<file path="config.mk">
export PLATFORM = asap7
export DESIGN_NAME = imm_extend_pipe
export DESIGN_NICKNAME = d
export VERILOG_FILES = /design/src/rtl/imm_ext_pkg.sv /design/src/rtl/imm_ext_core.sv /design/src/rtl/imm_extend_pipe.sv
export SDC_FILE = /design/constraint.sdc
export NUM_CORES = 1
export LEC_CHECK = 0
export BUFFER_PORTS_ARGS = -buffer_cell BUFx2_ASAP7_75t_R
export CAP_MARGIN = 10
export CORE_MARGIN = 1.2
export CORE_UTILIZATION = 55
export CORNER = TC
export CTS_BUF_LIST = BUFx4_ASAP7_75t_R BUFx8_ASAP7_75t_R
export DETAILED_ROUTE_END_ITERATION = 8
export HOLD_SLACK_MARGIN = 5.0
export PLACE_DENSITY = 0.81
export REMOVE_ABC_BUFFERS = 1
export SLEW_MARGIN = 20
export SYNTH_ARGS = -nofsm -noshare
export SYNTH_HDL_FRONTEND = slang
export SYNTH_HIERARCHICAL = 1
export SYNTH_MINIMUM_KEEP_SIZE = 0
export SYNTH_SLANG_ARGS = --single-unit
</file>
<file path="constraint.sdc">
# times in ps, capacitances in fF
create_clock -name clk_i -period 258 [get_ports clk_i]
set_input_delay 25.8 -clock clk_i [delete_from_list [all_inputs] [get_ports clk_i]]
set_output_delay 25.8 -clock clk_i [all_outputs]
set_load 2 [all_outputs]
</file>
<file path="src/rtl/imm_ext_pkg.sv">
// Shared types for the immediate-extension pipeline: extension modes and
// skid-buffer occupancy states.
package imm_ext_pkg;

    typedef enum logic [1:0] {
        EXT_ZERO      = 2'b00,
        EXT_SIGN      = 2'b01,
        EXT_SIGN_LONG = 2'b10,
        EXT_SIGN_SHL  = 2'b11
    } ext_mode_e;

    typedef enum logic [1:0] {
        ST_EMPTY = 2'd0,
        ST_ONE   = 2'd1,
        ST_FULL  = 2'd2
    } buf_state_e;

endpackage

</file>
<file path="src/rtl/imm_ext_core.sv">
// Combinational immediate extender. Mode 11 is a shifted long sign-extension
// when IMM_EXT_SHIFT_EN is defined, otherwise it yields 0 and flags illegal.
module imm_ext_core
    import imm_ext_pkg::*;
#(
    parameter int IMM_W     = 20,
    parameter int HALF_W    = 16,
    parameter int DATA_W    = 32,
    parameter int SHIFT_AMT = 2
) (
    input  logic [1:0]        ext_sel_i,
    input  logic [IMM_W-1:0]  imm_i,
    output logic [DATA_W-1:0] imm_ext_o,
    output logic              illegal_o
);

    ext_mode_e mode;
    assign mode = ext_mode_e'(ext_sel_i);

`ifdef IMM_EXT_SHIFT_EN
    logic [DATA_W-1:0] long_ext;
    assign long_ext = DATA_W'($signed(imm_i));
`endif

    always_comb begin
        imm_ext_o = '0;
        illegal_o = 1'b0;
        unique case (mode)
            EXT_ZERO:      imm_ext_o = DATA_W'(imm_i[HALF_W-1:0]);
            EXT_SIGN:      imm_ext_o = DATA_W'($signed(imm_i[HALF_W-1:0]));
            EXT_SIGN_LONG: imm_ext_o = DATA_W'($signed(imm_i));
            EXT_SIGN_SHL: begin
`ifdef IMM_EXT_SHIFT_EN
                imm_ext_o = long_ext << SHIFT_AMT;
`else
                imm_ext_o = '0;
                illegal_o = 1'b1;
`endif
            end
            default: imm_ext_o = '0;
        endcase
    end

endmodule

</file>
<file path="src/rtl/imm_extend_pipe.sv">
// Immediate extender behind a 2-entry skid buffer (output reg + skid reg).
// Optional mode-11 shift feature is enabled by defining IMM_EXT_SHIFT_EN.
module imm_extend_pipe
    import imm_ext_pkg::*;
#(
    parameter int IMM_W     = 20,
    parameter int HALF_W    = 16,
    parameter int DATA_W    = 32,
    parameter int SHIFT_AMT = 2
) (
    input  logic              clk_i,
    input  logic              rst_i,
    input  logic              valid_i,
    output logic              ready_o,
    input  logic [1:0]        ext_sel_i,
    input  logic [IMM_W-1:0]  imm_i,
    output logic              valid_o,
    input  logic              ready_i,
    output logic [DATA_W-1:0] imm_ext_o,
    output logic              illegal_o,
    input  logic              clear_i,
    output logic [1:0]        state_o
);

    if (HALF_W > IMM_W || IMM_W > DATA_W) begin : g_bad_params
        $error("imm_extend_pipe: require HALF_W <= IMM_W <= DATA_W");
    end

    // Handshake: a transfer happens on a rising edge where valid and ready are
    // both high; once valid_o is up, imm_ext_o/valid_o hold until accepted.

    buf_state_e        state_q, state_d;
    logic [DATA_W-1:0] out_q, skid_q, ext_data;
    logic              ext_illegal;
    logic              ready_q, illegal_q;
    logic              in_xfer, out_xfer;
    logic              load_out_in, load_out_skid, load_skid;

    imm_ext_core #(
        .IMM_W    (IMM_W),
        .HALF_W   (HALF_W),
        .DATA_W   (DATA_W),
        .SHIFT_AMT(SHIFT_AMT)
    ) u_core (
        .ext_sel_i(ext_sel_i),
        .imm_i    (imm_i),
        .imm_ext_o(ext_data),
        .illegal_o(ext_illegal)
    );

    assign in_xfer  = valid_i && ready_q;
    assign out_xfer = valid_o && ready_i;

    always_ff @(posedge clk_i or posedge rst_i) begin
        if (rst_i) begin
            state_q <= ST_EMPTY;
            ready_q <= 1'b1;
        end else begin
            state_q <= state_d;
            ready_q <= (state_d != ST_FULL);
        end
    end

    always_comb begin
        state_d       = state_q;
        load_out_in   = 1'b0;
        load_out_skid = 1'b0;
        load_skid     = 1'b0;
        unique case (state_q)
            ST_EMPTY: begin
                if (in_xfer) begin
                    state_d     = ST_ONE;
                    load_out_in = 1'b1;
                end
            end
            ST_ONE: begin
                if (in_xfer && out_xfer) begin
                    load_out_in = 1'b1;
                end else if (in_xfer) begin
                    state_d   = ST_FULL;
                    load_skid = 1'b1;
                end else if (out_xfer) begin
                    state_d = ST_EMPTY;
                end
            end
            ST_FULL: begin
                // ready_o is low here, so only the drain path can fire
                if (out_xfer) begin
                    state_d       = ST_ONE;
                    load_out_skid = 1'b1;
                end
            end
            default: state_d = ST_EMPTY;
        endcase
    end

    always_comb begin
        valid_o   = (state_q != ST_EMPTY);
        ready_o   = ready_q;
        imm_ext_o = out_q;
        illegal_o = illegal_q;
        state_o   = state_q;
    end

    always_ff @(posedge clk_i or posedge rst_i) begin
        if (rst_i) begin
            out_q  <= '0;
            skid_q <= '0;
        end else begin
            if (load_out_in)        out_q  <= ext_data;
            else if (load_out_skid) out_q  <= skid_q;
            if (load_skid)          skid_q <= ext_data;
        end
    end

    // Set wins over a simultaneous clear.
    always_ff @(posedge clk_i or posedge rst_i) begin
        if (rst_i)                        illegal_q <= 1'b0;
        else if (in_xfer && ext_illegal)  illegal_q <= 1'b1;
        else if (clear_i)                 illegal_q <= 1'b0;
    end

endmodule
</file>
After elaboration in Yosys (flattened, before gate mapping):

Index checks and enable logic that the tools add are counted.

* register bits: 68
* logic and storage cells: 39

* equality and inequality tests: 6
* multiplexer cells: 19
* reduce and logical (&&, ||, !) cells: 9

Operators by type and width (count)
* $pmux 32 s4: 1
* $mux 32: 2
* $mux 2: 5
* $mux 1: 9
* $eq 2x2->1 const B: 3
* $pmux 2 s3: 1
* $reduce_bool 2->1: 3
* $eq 2x1->1 const B: 2
* $logic_and 1x1->1: 4
* $logic_not 2->1: 2
* $ne 2x2->1 const B: 1
* $pmux 1 s2: 1

Logic depth before layout (Yosys ltp):

Gate-level depths: netlist of run 1.

* depth in word-level cells: 7
* depth in mapped cells: 6
* mapped depth without buffers: 5

Modules after synthesis:

Netlist of run 1, hierarchy kept.

Modules (own cells, without submodules)
* imm_extend_pipe: sequential area each 25.777 sq um, area each 59.311 sq um, cells each 393, times used 1
* imm_ext_core: sequential area each 0.000 sq um, area each 3.893 sq um, cells each 38, times used 1

Worst setup path after synthesis of run 1:

OpenSTA, ideal clock, no wires.

* path kind: flip-flop to flip-flop
* start point: register state_q[0] (netlist: state_o[0])
* end point: register state_q[1] (netlist: state_o[1])
* path buffers: 2
* setup slack: 21.0 ps
* required time: 234.9 ps
* clock period less this slack: 237.0 ps
* data arrival time: 213.8 ps
* stages on the path, launching flop included: 6
* setup time: 23.1 ps
* cell sequence: DFFASRHQNx1 > OR2x6 > BUFx12f > BUFx4f > OR4x1 > NAND2x1

* cells in the longest elaborated chain, start to end: 6

RTL lines
* start, declared: RTL line imm_extend_pipe.sv:32 `buf_state_e state_q, state_d;`
* start signal, assigned: RTL line imm_extend_pipe.sv:59 `state_q <= state_d;`
* $reduce_bool 2->1: RTL line imm_extend_pipe.sv:98 `valid_o = (state_q != ST_EMPTY);`
* $logic_and 1x1->1: RTL line imm_extend_pipe.sv:52 `assign out_xfer = valid_o && ready_i;`
* $mux 2: RTL line imm_extend_pipe.sv:82 `end else if (out_xfer) begin`
* $mux 2: RTL line imm_extend_pipe.sv:79 `end else if (in_xfer) begin`
* $mux 2: RTL line imm_extend_pipe.sv:77 `if (in_xfer && out_xfer) begin`
* $pmux 2 s3 *: RTL line imm_extend_pipe.sv:69 `unique case (state_q)`
* named net state_d[1]: RTL line imm_extend_pipe.sv:32

The timed path passes the listed nets; every way through them passes the cells marked *.
A chain may end at the register's enable or synchronous reset.

Final worst setup path of run 1:

* start point: register state_q[1] (netlist: state_o[1])
* end point: register out_q[12] (netlist: imm_ext_o[12])

* cells in the longest elaborated chain, start to end: 6

RTL lines
* $reduce_bool 2->1: RTL line imm_extend_pipe.sv:98
* $logic_and 1x1->1: RTL line imm_extend_pipe.sv:52
* $logic_and 1x1->1: RTL line imm_extend_pipe.sv:77
* $mux 1: RTL line imm_extend_pipe.sv:77
* $pmux 1 s2: RTL line imm_extend_pipe.sv:69
* $mux 32 or $reduce_bool 2->1 (tied branches)
* end signal, assigned: RTL line imm_extend_pipe.sv:110 `if (load_out_in) out_q <= ext_data;`
* end signal, assigned: RTL line imm_extend_pipe.sv:111 `else if (load_out_skid) out_q <= skid_q;`
* end, declared: RTL line imm_extend_pipe.sv:33 `logic [DATA_W-1:0] out_q, skid_q, ext_data;`

Parallel ways exist; a longest one is shown, timed or not.

==> load_flow_metrics.sql, run 1 <==
INSERT INTO impl_metrics (metric_group, metric, value, unit) VALUES
('outcome', 'run_status', 'finished clean', ''),
('worst_setup_path', 'cp_data_required_time', '303', 'ps'),
('die', 'design.portCount', '64', ''),
('synthesis', 'synthCells', '431', ''),
('global_route', 'global_route.usage.total', '8.89', '%'),
('worst_setup_path', 'critPathLaunch', 'state_o[1]$_DFF_PP0_', ''),
('job', 'max-cap-violations', '0', ''),
('route', 'detail_route.first_pass.iterations', '3', ''),
('route', 'vias', '4651', ''),
('timing', 'whs', '12.2', 'ps'),
('power_and_ir_drop', 'power.net_switching', '621', 'µW'),
('route', 'routed_wl', '1.27', 'mm'),
('worst_setup_path', 'cp_num_buf_inv', '1', ''),
('synthesis', 'yosys.area.top_type_share', '40.8', '%'),
('timing', 'timing.setup.tns', '0', 'ps'),
('global_route', 'grt_pass1_wl', '2.07', 'mm'),
('clocking', 'cts_buffer_depth', '2', ''),
('final_layout', 'antennaDiodeCount', '0', ''),
('synthesis', 'synthTopCellsByCount', '71 x INVx1, 68 x DFFASRHQNx1, 44 x BUFx2, 33 x OA21x2, 33 x OR3x1', ''),
('synthesis', 'syn_area_per_cell', '0.147', 'µm²'),
('synthesis', 'synth.ff_latch_count', '68', ''),
('die', 'rows', '39', ''),
('worst_setup_path', 'slowest_stage', 'DFFASRHQNx1', ''),
('global_route', 'grt-ovfl-total', '0', ''),
('timing', 'fin_crit_sh', '97.5', '%'),
('final_layout', 'fillCellCount', '596', ''),
('synthesis', 'synth.cell_area', '63.2', 'µm²'),
('final_layout', 'flow.area_growth_from_synthesis', '14.8', '%'),
('route', 'drtIter0Drc', '59', ''),
('worst_hold_path', 'holdCritPathClass', 'input pin to flip-flop', ''),
('worst_setup_path', 'r2r_path_end', 'imm_ext_o[12]$_DFFE_PP0P_', ''),
('power_and_ir_drop', 'highest_ir_drop_seen_on_vdd', '8170', 'µV'),
('worst_setup_path', 'timing.critical_path.max_delay_family', 'flip-flops', ''),
('synthesis', 'synth.most_common_cell', 'INVx1', ''),
('placement', 'dp_hpwl', '792', 'µm'),
('worst_setup_path', 'timing.critical_path.from_type', 'flip-flop', ''),
('clocking', 'cts_buffers', '9', ''),
('timing', 'fmax', '3980', 'MHz'),
('die', 'core_region_area', '112', 'µm²'),
('route', 'antenna_violating_nets_post_route', '0', ''),
('worst_setup_path', 'critical_path.endpoint', 'imm_ext_o[12]$_DFFE_PP0P_', ''),
('power_and_ir_drop', 'comb_power_share', '49.1', '%'),
('die', 'dieArea', '172', 'µm²'),
('synthesis', 'yosysWarningCount', '33', ''),
('final_layout', 'seqCellArea', '25.8', 'µm²'),
('die', 'die_h', '13.1', 'µm'),
('route', 'wire_per_inst', '2.05', 'µm'),
('clocking', 'clock_slew_at_reported_path_ffs', '20', 'ps'),
('clocking', 'clock_root_buffer_master', 'BUFx4', ''),
('synthesis', 'ys_seq_area_share', '40.8', '%'),
('timing', 'timing_max_transition_violations_final', '0', ''),
('worst_setup_path', 'crit_chain', 'BUFx6f, AND5x1, AO31x2', ''),
('timing', 'report.final.hold_viol_count', '0', ''),
('worst_setup_path', 'endpoint_kind', 'flip-flop', ''),
('timing', 'setup_viol', '0', ''),
('placement', 'port_buffers', '63', ''),
('global_route', 'number_of_global_route_vias_before_repair', '4208', ''),
('worst_setup_path', 'critPathMaxFanout', '55', ''),
('worst_setup_path', 'setup.reg_to_reg.worst_slack', '7', 'ps'),
('power_and_ir_drop', 'power_density', '22500', 'nW/µm²'),
('worst_setup_path', 'timing.critical_path.arrival', '296', 'ps'),
('placement', 'routabilityCongestion', '0.536', ''),
('global_route', 'grt_start_max_net_pins', '67', ''),
('final_layout', 'layout-drive-gt1-share', '36.5', '%'),
('power_and_ir_drop', 'clock_power_share', '13.5', '%'),
('worst_setup_path', 'timing.rr.start', 'state_o[1]$_DFF_PP0_', ''),
('synthesis', 'postSynth.asyncResetShare', '100', '%'),
('die', 'start_util', '56.4', '%'),
('final_layout', 'final_nets', '565', ''),
('clocking', 'numClockSinks', '68', ''),
('route', 'detail_route.vias_per_cell', '7.50', '');
[logic make-up (layout without fill, tap and decap cells)]
logic type,count (synthesis),count (layout),synth area share (%)
buffers and inverters,132,176,13.3
DFF,68,68,40.8
other,1,68,0.0692
and+or+nand+nor,126,126,21.5
AOI/OAI and AO/OA,104,104,24.4
[area by class of cell]
cell class,instances,area share [%]
Clock inverter,1,0.100
Clock buffer,14,2.27
Tap cell,78,3.13
Tie cell,68,4.10
Inverter,73,4.50
Sequential cell,68,35.5
Multi-Input combinational cell,230,40.0
Timing Repair Buffer,88,10.3
[worst min-delay path, delay by kind of cell]
| family | cells | cell delay [ps] |
|---|---|---|
| buffers and inverters | 2 | 34 |
| and+or+nand+nor | 2 | 28 |
[timing repair]
item,4_1_cts,5_1_grt
pin swaps,1,0
endpoints found under the setup margin,3,3
cloned,0,2
hold buffers,5,0
endpoints found under the hold margin,22,0
resized for setup,9,2
setup buffers,0,2
[layer usage]
metal | track usage [%] | wire length (µm) | vias up
M1 | - | - | 1680
M6 | 0 | 0 | 0
M7 | 0 | 0 | -
M3 | 17.3 | 609 | 447
M2 | 20.7 | 446 | 2484
M5 | 2.97 | 38 | 0
M4 | 2.59 | 173 | 40
[worst min-delay path by stage]
| stage | cells past startpoint | end | startpoint |
|---|---|---|---|
| after CTS | 4 | state_o[1]$_DFF_PP0_ | ready_i |
| final | 4 | state_o[1]$_DFF_PP0_ | ready_i |
| after floorplan | 2 | illegal_o$_DFFE_PP0P_ | clear_i |
| after global placement | 2 | illegal_o$_DFFE_PP0P_ | rst_i |
| after detailed placement | 2 | illegal_o$_DFFE_PP0P_ | rst_i |
| after global routing | 4 | state_o[1]$_DFF_PP0_ | ready_i |
[metrics by stage]
stage                     std cells  utilization, %  setup slack [ps]
after floorplan                 439               -              -605
after global placement          596            62.2              20.6
after detailed placement        596            62.2              15.8
after global routing            620            64.8             -1.27
final                           620            64.8              6.53
after CTS                       616            64.3              1.35
[registers in the layout, indices dropped and copies added (netlist names)]
| name | flops |
|---|---|
| state_o | 2 |
| illegal_o | 1 |
| imm_ext_o | 32 |
| skid_q | 32 |
| ready_o | 1 |
[power groups by stage]
stage / Clock [mW] / Sequential, mW / Combinational, mW
finish: 0.221 / 0.610 / 0.800
global route: 0.232 / 0.619 / 0.839
CTS: 0.222 / 0.611 / 0.788
detailed placement: 0 / 0.618 / 0.777
global placement: 0 / 0.615 / 0.767
floorplan: 0 / 0.647 / 0.554
[layout by cell type, fill, tap and decap left out, types with 2 or more instances in the layout]
| master | n |
|---|---|
| AND2x2 | 8 |
| AND2x4 | 9 |
| AND3x1 | 2 |
| AND5x1 | 32 |
| AO21x2 | 4 |
| AO31x2 | 32 |
| BUFx10 | 3 |
| BUFx2 | 68 |
| BUFx3 | 10 |
| BUFx4 | 13 |
| BUFx6f | 4 |
| BUFx8 | 3 |
| DFFASRHQNx1 | 68 |
| INVx1 | 68 |
| INVx2 | 5 |
| NAND2x1 | 2 |
| NAND2x2 | 2 |
| NOR2x1 | 2 |
| OA21x2 | 33 |
| OAI21x1 | 32 |
| OR3x1 | 33 |
| OR4x1 | 2 |
| OR5x1 | 32 |
| TIEHIx1 | 68 |
Power figures use the tool's default switching activity.
==> inputs of run 2 (changes only) <==
Settings changed: CORE_UTILIZATION 55 to 60, PLACE_DENSITY 0.81 to 0.84.
Clock period 258 ps to 265 ps, I/O delays scaled along.
==> load_flow_metrics.sql, run 2 (synthesis results as in run 1) <==
INSERT INTO impl_metrics (metric_group, metric, value, unit) VALUES
('final_layout', 'seqCellArea', '25.8', 'µm²'),
('job', 'max-cap-violations', '0', ''),
('worst_setup_path', 'slowest_stage', 'DFFASRHQNx1', ''),
('route', 'detail_route.drc_violations', '0', ''),
('clocking', 'cts_buffers', '9', ''),
('timing', 'timing.slew.headroom', '66.9', '%'),
('worst_setup_path', 'cp_data_required_time', '311', 'ps'),
('placement', 'port_buffers', '63', ''),
('route', 'antenna_violating_nets_post_route', '0', ''),
('final_layout', 'layout-drive-gt1-share', '37.0', '%'),
('worst_setup_path', 'timing.critical_path.max_delay_family', 'buffers and inverters', ''),
('power_and_ir_drop', 'highest_ir_drop_seen_on_vdd', '7880', 'µV'),
('placement', 'place_inst', '596', ''),
('die', 'die_h', '12.7', 'µm'),
('power_and_ir_drop', 'cell_internal_pwr', '978', 'µW'),
('worst_setup_path', 'worst-setup-path-type', 'flip-flop to flip-flop', ''),
('global_route', 'number_of_global_route_vias_before_repair', '4412', ''),
('timing', 'report.final.hold_viol_count', '0', ''),
('route', 'm3_wirelength', '673', 'µm'),
('die', 'rows', '37', ''),
('die', 'design.portCount', '64', ''),
('global_route', 'grt_pass1_wl', '2.13', 'mm'),
('worst_setup_path', 'endpoint_kind', 'flip-flop', ''),
('worst_setup_path', 'crit_chain', 'BUFx3, BUFx3, BUFx3, BUFx16f, AND5x1, AO31x2', ''),
('timing', 'final_period_minus_worst_setup_slack', '263', 'ps'),
('clocking', 'numClockSinks', '68', ''),
('final_layout', 'highest_count_cells_in_the_layout_ignoring_fill_and_taps', '70 x INVx1, 69 x BUFx2, 68 x DFFASRHQNx1, 68 x TIEHIx1', ''),
('placement', 'place_area', '70.1', 'µm²'),
('clocking', 'clock_slew_at_reported_path_ffs', '21', 'ps'),
('final_layout', 'final_nets', '573', ''),
('global_route', 'grt_start_max_net_pins', '67', ''),
('die', 'start_util', '62.0', '%'),
('global_route', 'global_route.usage.total', '9.92', '%'),
('worst_setup_path', 'timing.rr.start', 'state_o[1]$_DFF_PP0_', ''),
('final_layout', 'flow.area_growth_from_synthesis', '15.9', '%'),
('route', 'vias', '4579', ''),
('clocking', 'tritoncts', 'built', ''),
('timing', 'timing.setup.tns', '0', 'ps'),
('timing', 'setup_viol', '0', ''),
('final_layout', 'multiInputGateArea', '29.0', 'µm²'),
('worst_setup_path', 'critPathLaunch', 'state_o[1]$_DFF_PP0_', ''),
('final_layout', 'final_area', '73.2', 'µm²'),
('die', 'core_region_area', '102', 'µm²'),
('placement', 'dp_hpwl', '815', 'µm'),
('worst_hold_path', 'holdCritPathClass', 'input pin to flip-flop', ''),
('power_and_ir_drop', 'clock_power_share', '12.8', '%'),
('final_layout', 'finalCoreUtilization', '71.8', '%'),
('power_and_ir_drop', 'power_density', '21700', 'nW/µm²'),
('power_and_ir_drop', 'power.total', '1.59', 'mW'),
('die', 'dieArea', '160', 'µm²'),
('outcome', 'run_status', 'finished clean', ''),
('worst_setup_path', 'timing.critical_path.from_type', 'flip-flop', ''),
('worst_setup_path', 'cpMostUsedCell', 'BUFx3', ''),
('placement', 'routabilityCongestion', '0.536', ''),
('route', 'routed_wl', '1.29', 'mm'),
('worst_setup_path', 'cell_depth_of_the_worst_flop_to_flop_path', '6', ''),
('timing', 'worst-slew-pin-transition', '106', 'ps'),
('power_and_ir_drop', 'power.leakage', '49.4', 'nW'),
('route', 'drtIter0Drc', '110', ''),
('power_and_ir_drop', 'p_seq_share', '37.0', '%'),
('final_layout', 'fillCellCount', '516', ''),
('power_and_ir_drop', 'power.net_switching', '614', 'µW'),
('worst_setup_path', 'setup.reg_to_reg.worst_slack', '2', 'ps'),
('timing', 'fin_crit_sh', '99.4', '%'),
('clocking', 'clock_root_buffer_master', 'BUFx4', ''),
('die', 'horizontal_die_dimension', '12.7', 'µm'),
('global_route', 'grt-ovfl-total', '0', ''),
('worst_setup_path', 'critPathMaxFanout', '46', ''),
('final_layout', 'post_layout_nonfiller_instances', '625', ''),
('worst_setup_path', 'max_stage_delay', '67', 'ps'),
('final_layout', 'layout.cells.most_common', 'INVx1', ''),
('power_and_ir_drop', 'power.share.switching', '38.6', '%'),
('timing', 'timing_max_transition_violations_final', '0', ''),
('route', 'detail_route.first_pass.iterations', '4', ''),
('worst_setup_path', 'worstSetupPathDepth', '6', ''),
('worst_setup_path', 'cp_num_buf_inv', '4', ''),
('timing', 'finClkSkew', '3.86', 'ps'),
('route', 'wire_per_inst', '2.06', 'µm'),
('worst_setup_path', 'critical_path.endpoint', 'imm_ext_o[27]$_DFFE_PP0P_', ''),
('route', 'detail_route.vias_per_cell', '7.33', ''),
('power_and_ir_drop', 'comb_power_share', '50.1', '%'),
('final_layout', 'antennaDiodeCount', '0', ''),
('clocking', 'worst_skew_pair.late_latency', '63', 'ps'),
('route', 'route.layer.m2.wl', '419', 'µm'),
('clocking', 'cts_buffer_depth', '2', ''),
('worst_setup_path', 'r2r_path_end', 'imm_ext_o[27]$_DFFE_PP0P_', ''),
('timing', 'fmax', '3800', 'MHz'),
('clocking', 'clock_tree.htree_level_count', '3', ''),
('route', 'highest_layer', 'M5', ''),
('route', 'routed-wl-m4', '155', 'µm'),
('worst_setup_path', 'timing.critical_path.arrival', '309', 'ps');
## run 2: cell types whose count changed in the layout (fill, tap and decap cells not counted), sizes merged
cell | previous run | this run
INV | 74 | 77
BUF | 102 | 108
## run 2: worst min-delay path by stage
stage,end,startpoint,cells after the start
after global placement,skid_q[27]$_DFFE_PP0P_,rst_i,2
after detailed placement,skid_q[30]$_DFFE_PP0P_,rst_i,2
after floorplan,illegal_o$_DFFE_PP0P_,clear_i,2
after global routing,state_o[1]$_DFF_PP0_,ready_i,4
final,state_o[1]$_DFF_PP0_,ready_i,4
after CTS,state_o[1]$_DFF_PP0_,ready_i,4
## run 2: cell type report
| type | count | area share, % |
|---|---|---|
| repair buffers | 96 | 11.6 |
| multi-input cells | 230 | 39.6 |
| well taps | 74 | 2.95 |
| flip-flops and latches | 68 | 35.2 |
| inverters | 73 | 4.42 |
| clock buffers | 12 | 1.77 |
| clock inverters | 4 | 0.398 |
| tie cells | 68 | 4.06 |
## run 2: tightest hold or removal path, cell delays in order
cell     delay (ps)
BUFx2            13
BUFx2            21
OR3x1            20
NAND2x1           8
## run 2: repair_timing
| item | CTS | global route |
|---|---|---|
| cloned | 1 | 1 |
| gates resized for setup | 3 | 1 |
| hold buffers | 7 | 0 |
| setup buffers | 1 | 3 |
| endpoints found under the setup margin | 2 | 2 |
| hold endpoints to repair | 11 | 0 |
## run 2: power groups by stage
| stage | clock network, mW | registers, mW | logic [mW] |
|---|---|---|---|
| after CTS | 0.204 | 0.591 | 0.783 |
| after global placement | 0 | 0.597 | 0.756 |
| after global routing | 0.214 | 0.598 | 0.836 |
| after detailed placement | 0 | 0.600 | 0.766 |
| after floorplan | 0 | 0.630 | 0.539 |
| final | 0.204 | 0.589 | 0.799 |
## run 2: per-stage QoR
| step | setup WS, ps | hold WS [ps] |
|---|---|---|
| 2_1_floorplan | -598 | 36.6 |
| 3_3_place_gp | 24.9 | 38.8 |
| 3_5_place_dp | 16.9 | 39.3 |
| 4_1_cts | 0.0556 | 9.60 |
| 5_1_grt | -0.505 | 9.71 |
| 6_report | 1.62 | 11.3 |
## run 2: routing by layer
metal / GRT usage (%) / vias to the layer above
M5: 2.69 / 0
M7: 0 / -
M4: 2.79 / 45
M6: 0 / 0
M2: 21.6 / 2450
M1: - / 1697
M3: 21.2 / 387
==> inputs of run 3 (changes only) <==
Settings changed: CORE_UTILIZATION 60 to 45, PLACE_DENSITY 0.84 to 0.66.
==> load_flow_metrics.sql, run 3 (synthesis results as in run 1) <==
INSERT INTO impl_metrics (metric_group, metric, value, unit) VALUES
('timing', 'report.final.hold_viol_count', '0', ''),
('die', 'die_h', '14.3', 'µm'),
('final_layout', 'highest_count_cells_in_the_layout_ignoring_fill_and_taps', '69 x INVx1, 68 x DFFASRHQNx1, 68 x TIEHIx1', ''),
('final_layout', 'finalCoreUtilization', '53.3', '%'),
('timing', 'timing_max_transition_violations_final', '0', ''),
('final_layout', 'flow.area_growth_from_synthesis', '15.2', '%'),
('timing', 'fmax', '3860', 'MHz'),
('power_and_ir_drop', 'p_seq_share', '37.7', '%'),
('clocking', 'tritoncts', 'built', ''),
('route', 'antenna_violating_nets_post_route', '0', ''),
('clocking', 'numClockSinks', '68', ''),
('die', 'rows', '43', ''),
('final_layout', 'fillCellCount', '699', ''),
('route', 'm3_wirelength', '630', 'µm'),
('route', 'wire_per_inst', '2.02', 'µm'),
('worst_setup_path', 'critPathMaxFanout', '66', ''),
('timing', 'whs', '11.7', 'ps'),
('power_and_ir_drop', 'comb_power_share', '49.2', '%'),
('worst_setup_path', 'endpoint_kind', 'flip-flop', ''),
('die', 'start_util', '46.2', '%'),
('placement', 'dp_hpwl', '805', 'µm'),
('outcome', 'run_status', 'finished clean', ''),
('global_route', 'number_of_global_route_vias_before_repair', '4113', ''),
('clocking', 'worst_skew_pair.late_latency', '62', 'ps'),
('timing', 'fin_crit_sh', '97.9', '%'),
('die', 'horizontal_die_dimension', '14.3', 'µm'),
('die', 'design.portCount', '64', ''),
('final_layout', 'antennaDiodeCount', '0', ''),
('global_route', 'global_route.usage.total', '7.63', '%'),
('route', 'routed_wl', '1.28', 'mm'),
('route', 'detail_route.vias_per_cell', '7.12', ''),
('timing', 'grt_setup_unrepaired', 'false', ''),
('route', 'vias', '4508', ''),
('clocking', 'cts_buffers', '9', ''),
('clocking', 'clock_root_buffer_master', 'BUFx4', ''),
('timing', 'timing.setup.tns', '0', 'ps'),
('timing', 'setup_viol', '0', ''),
('timing', 'finClkSkew', '3.88', 'ps'),
('clocking', 'cts_buffer_depth', '2', ''),
('final_layout', 'layout.cells.most_common', 'INVx1', ''),
('worst_setup_path', 'timing.critical_path.arrival', '305', 'ps'),
('timing', 'final_period_minus_worst_setup_slack', '259', 'ps'),
('global_route', 'grt-ovfl-total', '0', ''),
('global_route', 'grt_start_max_net_pins', '67', ''),
('power_and_ir_drop', 'power.net_switching', '600', 'µW'),
('worst_setup_path', 'worst-setup-path-type', 'flip-flop to flip-flop', ''),
('clocking', 'clock_slew_at_reported_path_ffs', '22', 'ps'),
('global_route', 'grt_pass1_wl', '2.06', 'mm'),
('power_and_ir_drop', 'power.share.switching', '38.2', '%'),
('timing', 'worst-slew-pin-transition', '91.6', 'ps'),
('power_and_ir_drop', 'power_density', '21600', 'nW/µm²'),
('job', 'max-cap-violations', '0', ''),
('placement', 'port_buffers', '63', ''),
('worst_setup_path', 'timing.critical_path.from_type', 'flip-flop', ''),
('placement', 'place_ws', '22.8', 'ps'),
('power_and_ir_drop', 'cell_internal_pwr', '970', 'µW'),
('placement', 'routabilityCongestion', '0.530', ''),
('timing', 'post-route-worst-setup-slack', '5.60', 'ps'),
('worst_hold_path', 'holdCritPathClass', 'input pin to async pin', ''),
('route', 'detail_route.first_pass.iterations', '4', ''),
('die', 'core_region_area', '137', 'µm²'),
('die', 'dieArea', '203', 'µm²'),
('clocking', 'clock_tree.htree_level_count', '3', ''),
('timing', 'timing.slew.headroom', '71.4', '%'),
('placement', 'place_inst', '607', ''),
('final_layout', 'layout-drive-gt1-share', '36.9', '%'),
('route', 'drtIter0Drc', '96', ''),
('power_and_ir_drop', 'highest_ir_drop_seen_on_vdd', '5790', 'µV'),
('final_layout', 'post_layout_nonfiller_instances', '633', ''),
('final_layout', 'final_nets', '569', ''),
('power_and_ir_drop', 'power.leakage', '47.4', 'nW'),
('power_and_ir_drop', 'clock_power_share', '13.1', '%'),
('route', 'detail_route.drc_violations', '0', ''),
('route', 'route.layer.m2.wl', '486', 'µm'),
('worst_setup_path', 'cp_data_required_time', '310', 'ps'),
('route', 'routed-wl-m4', '124', 'µm');
run 3: cell count changes in the layout (fill, tap and decap cells not counted), sizes merged:
cell,change
BUF,-2
INV,-2
run 3: routing by layer:
metal	part of all wire, %	GRT usage (%)
M2	38	17.7
M5	2.7	2.40
M7	0	0
M6	0	0
M4	9.7	2.23
M3	49	15.0
run 3: timing repair:
item / CTS / global route
setup endpoints to repair: 1 / 1
endpoints found under the hold margin: 18 / 0
cloned: 1 / 1
resized for setup: 1 / 3
hold buffers: 5 / 0
setup buffers: 2 / 1
run 3: power by group through the flow:
stage                     registers, mW  clock network, mW  logic (mW)
after floorplan                   0.630                  0       0.539
after global placement            0.600                  0       0.754
after detailed placement          0.603                  0       0.758
after CTS                         0.593              0.208       0.771
after global routing              0.602              0.218       0.813
final                             0.593              0.205       0.773
run 3: through the flow:
stage          area [µm²]  total power [mW]
2_1_floorplan        61.0              1.17
3_3_place_gp         70.2              1.35
3_5_place_dp         70.2              1.36
4_1_cts              72.5              1.57
5_1_grt              72.8              1.63
6_report             72.8              1.57
run 3: final cells by class:
cell class                 instances  area, µm²  area share (%)
multi-input combinational        230       29.1            39.9
inverter                          73       3.25            4.47
tie                               68       2.97            4.09
sequential                        68       25.8            35.4
timing repair buffer              92       7.60            10.4
tap                               86       2.51            3.45
clock inverter                     2      0.117           0.160
clock buffer                      14       1.50            2.06
run 3: worst paths after layout:
path	start	end	slack, ps	depth (start not counted)
worst max-delay path	state_o[0]$_DFF_PP0_	imm_ext_o[12]$_DFFE_PP0P_	6	3
min in group clk_i	ready_i	state_o[1]$_DFF_PP0_	13	4
worst min-delay path	rst_i	skid_q[18]$_DFFE_PP0P_	12	4
worst min register to register	illegal_o$_DFFE_PP0P_	illegal_o$_DFFE_PP0P_	69	2
max in group asynchronous	rst_i	imm_ext_o[26]$_DFFE_PP0P_	167	5
worst max register to register	state_o[0]$_DFF_PP0_	imm_ext_o[12]$_DFFE_PP0P_	6	3
run 3: critical path: stages (launching register included):
cell and delay, ps:
DFFASRHQNx1 89, OR2x6 63, AND5x1 51, AO31x2 26
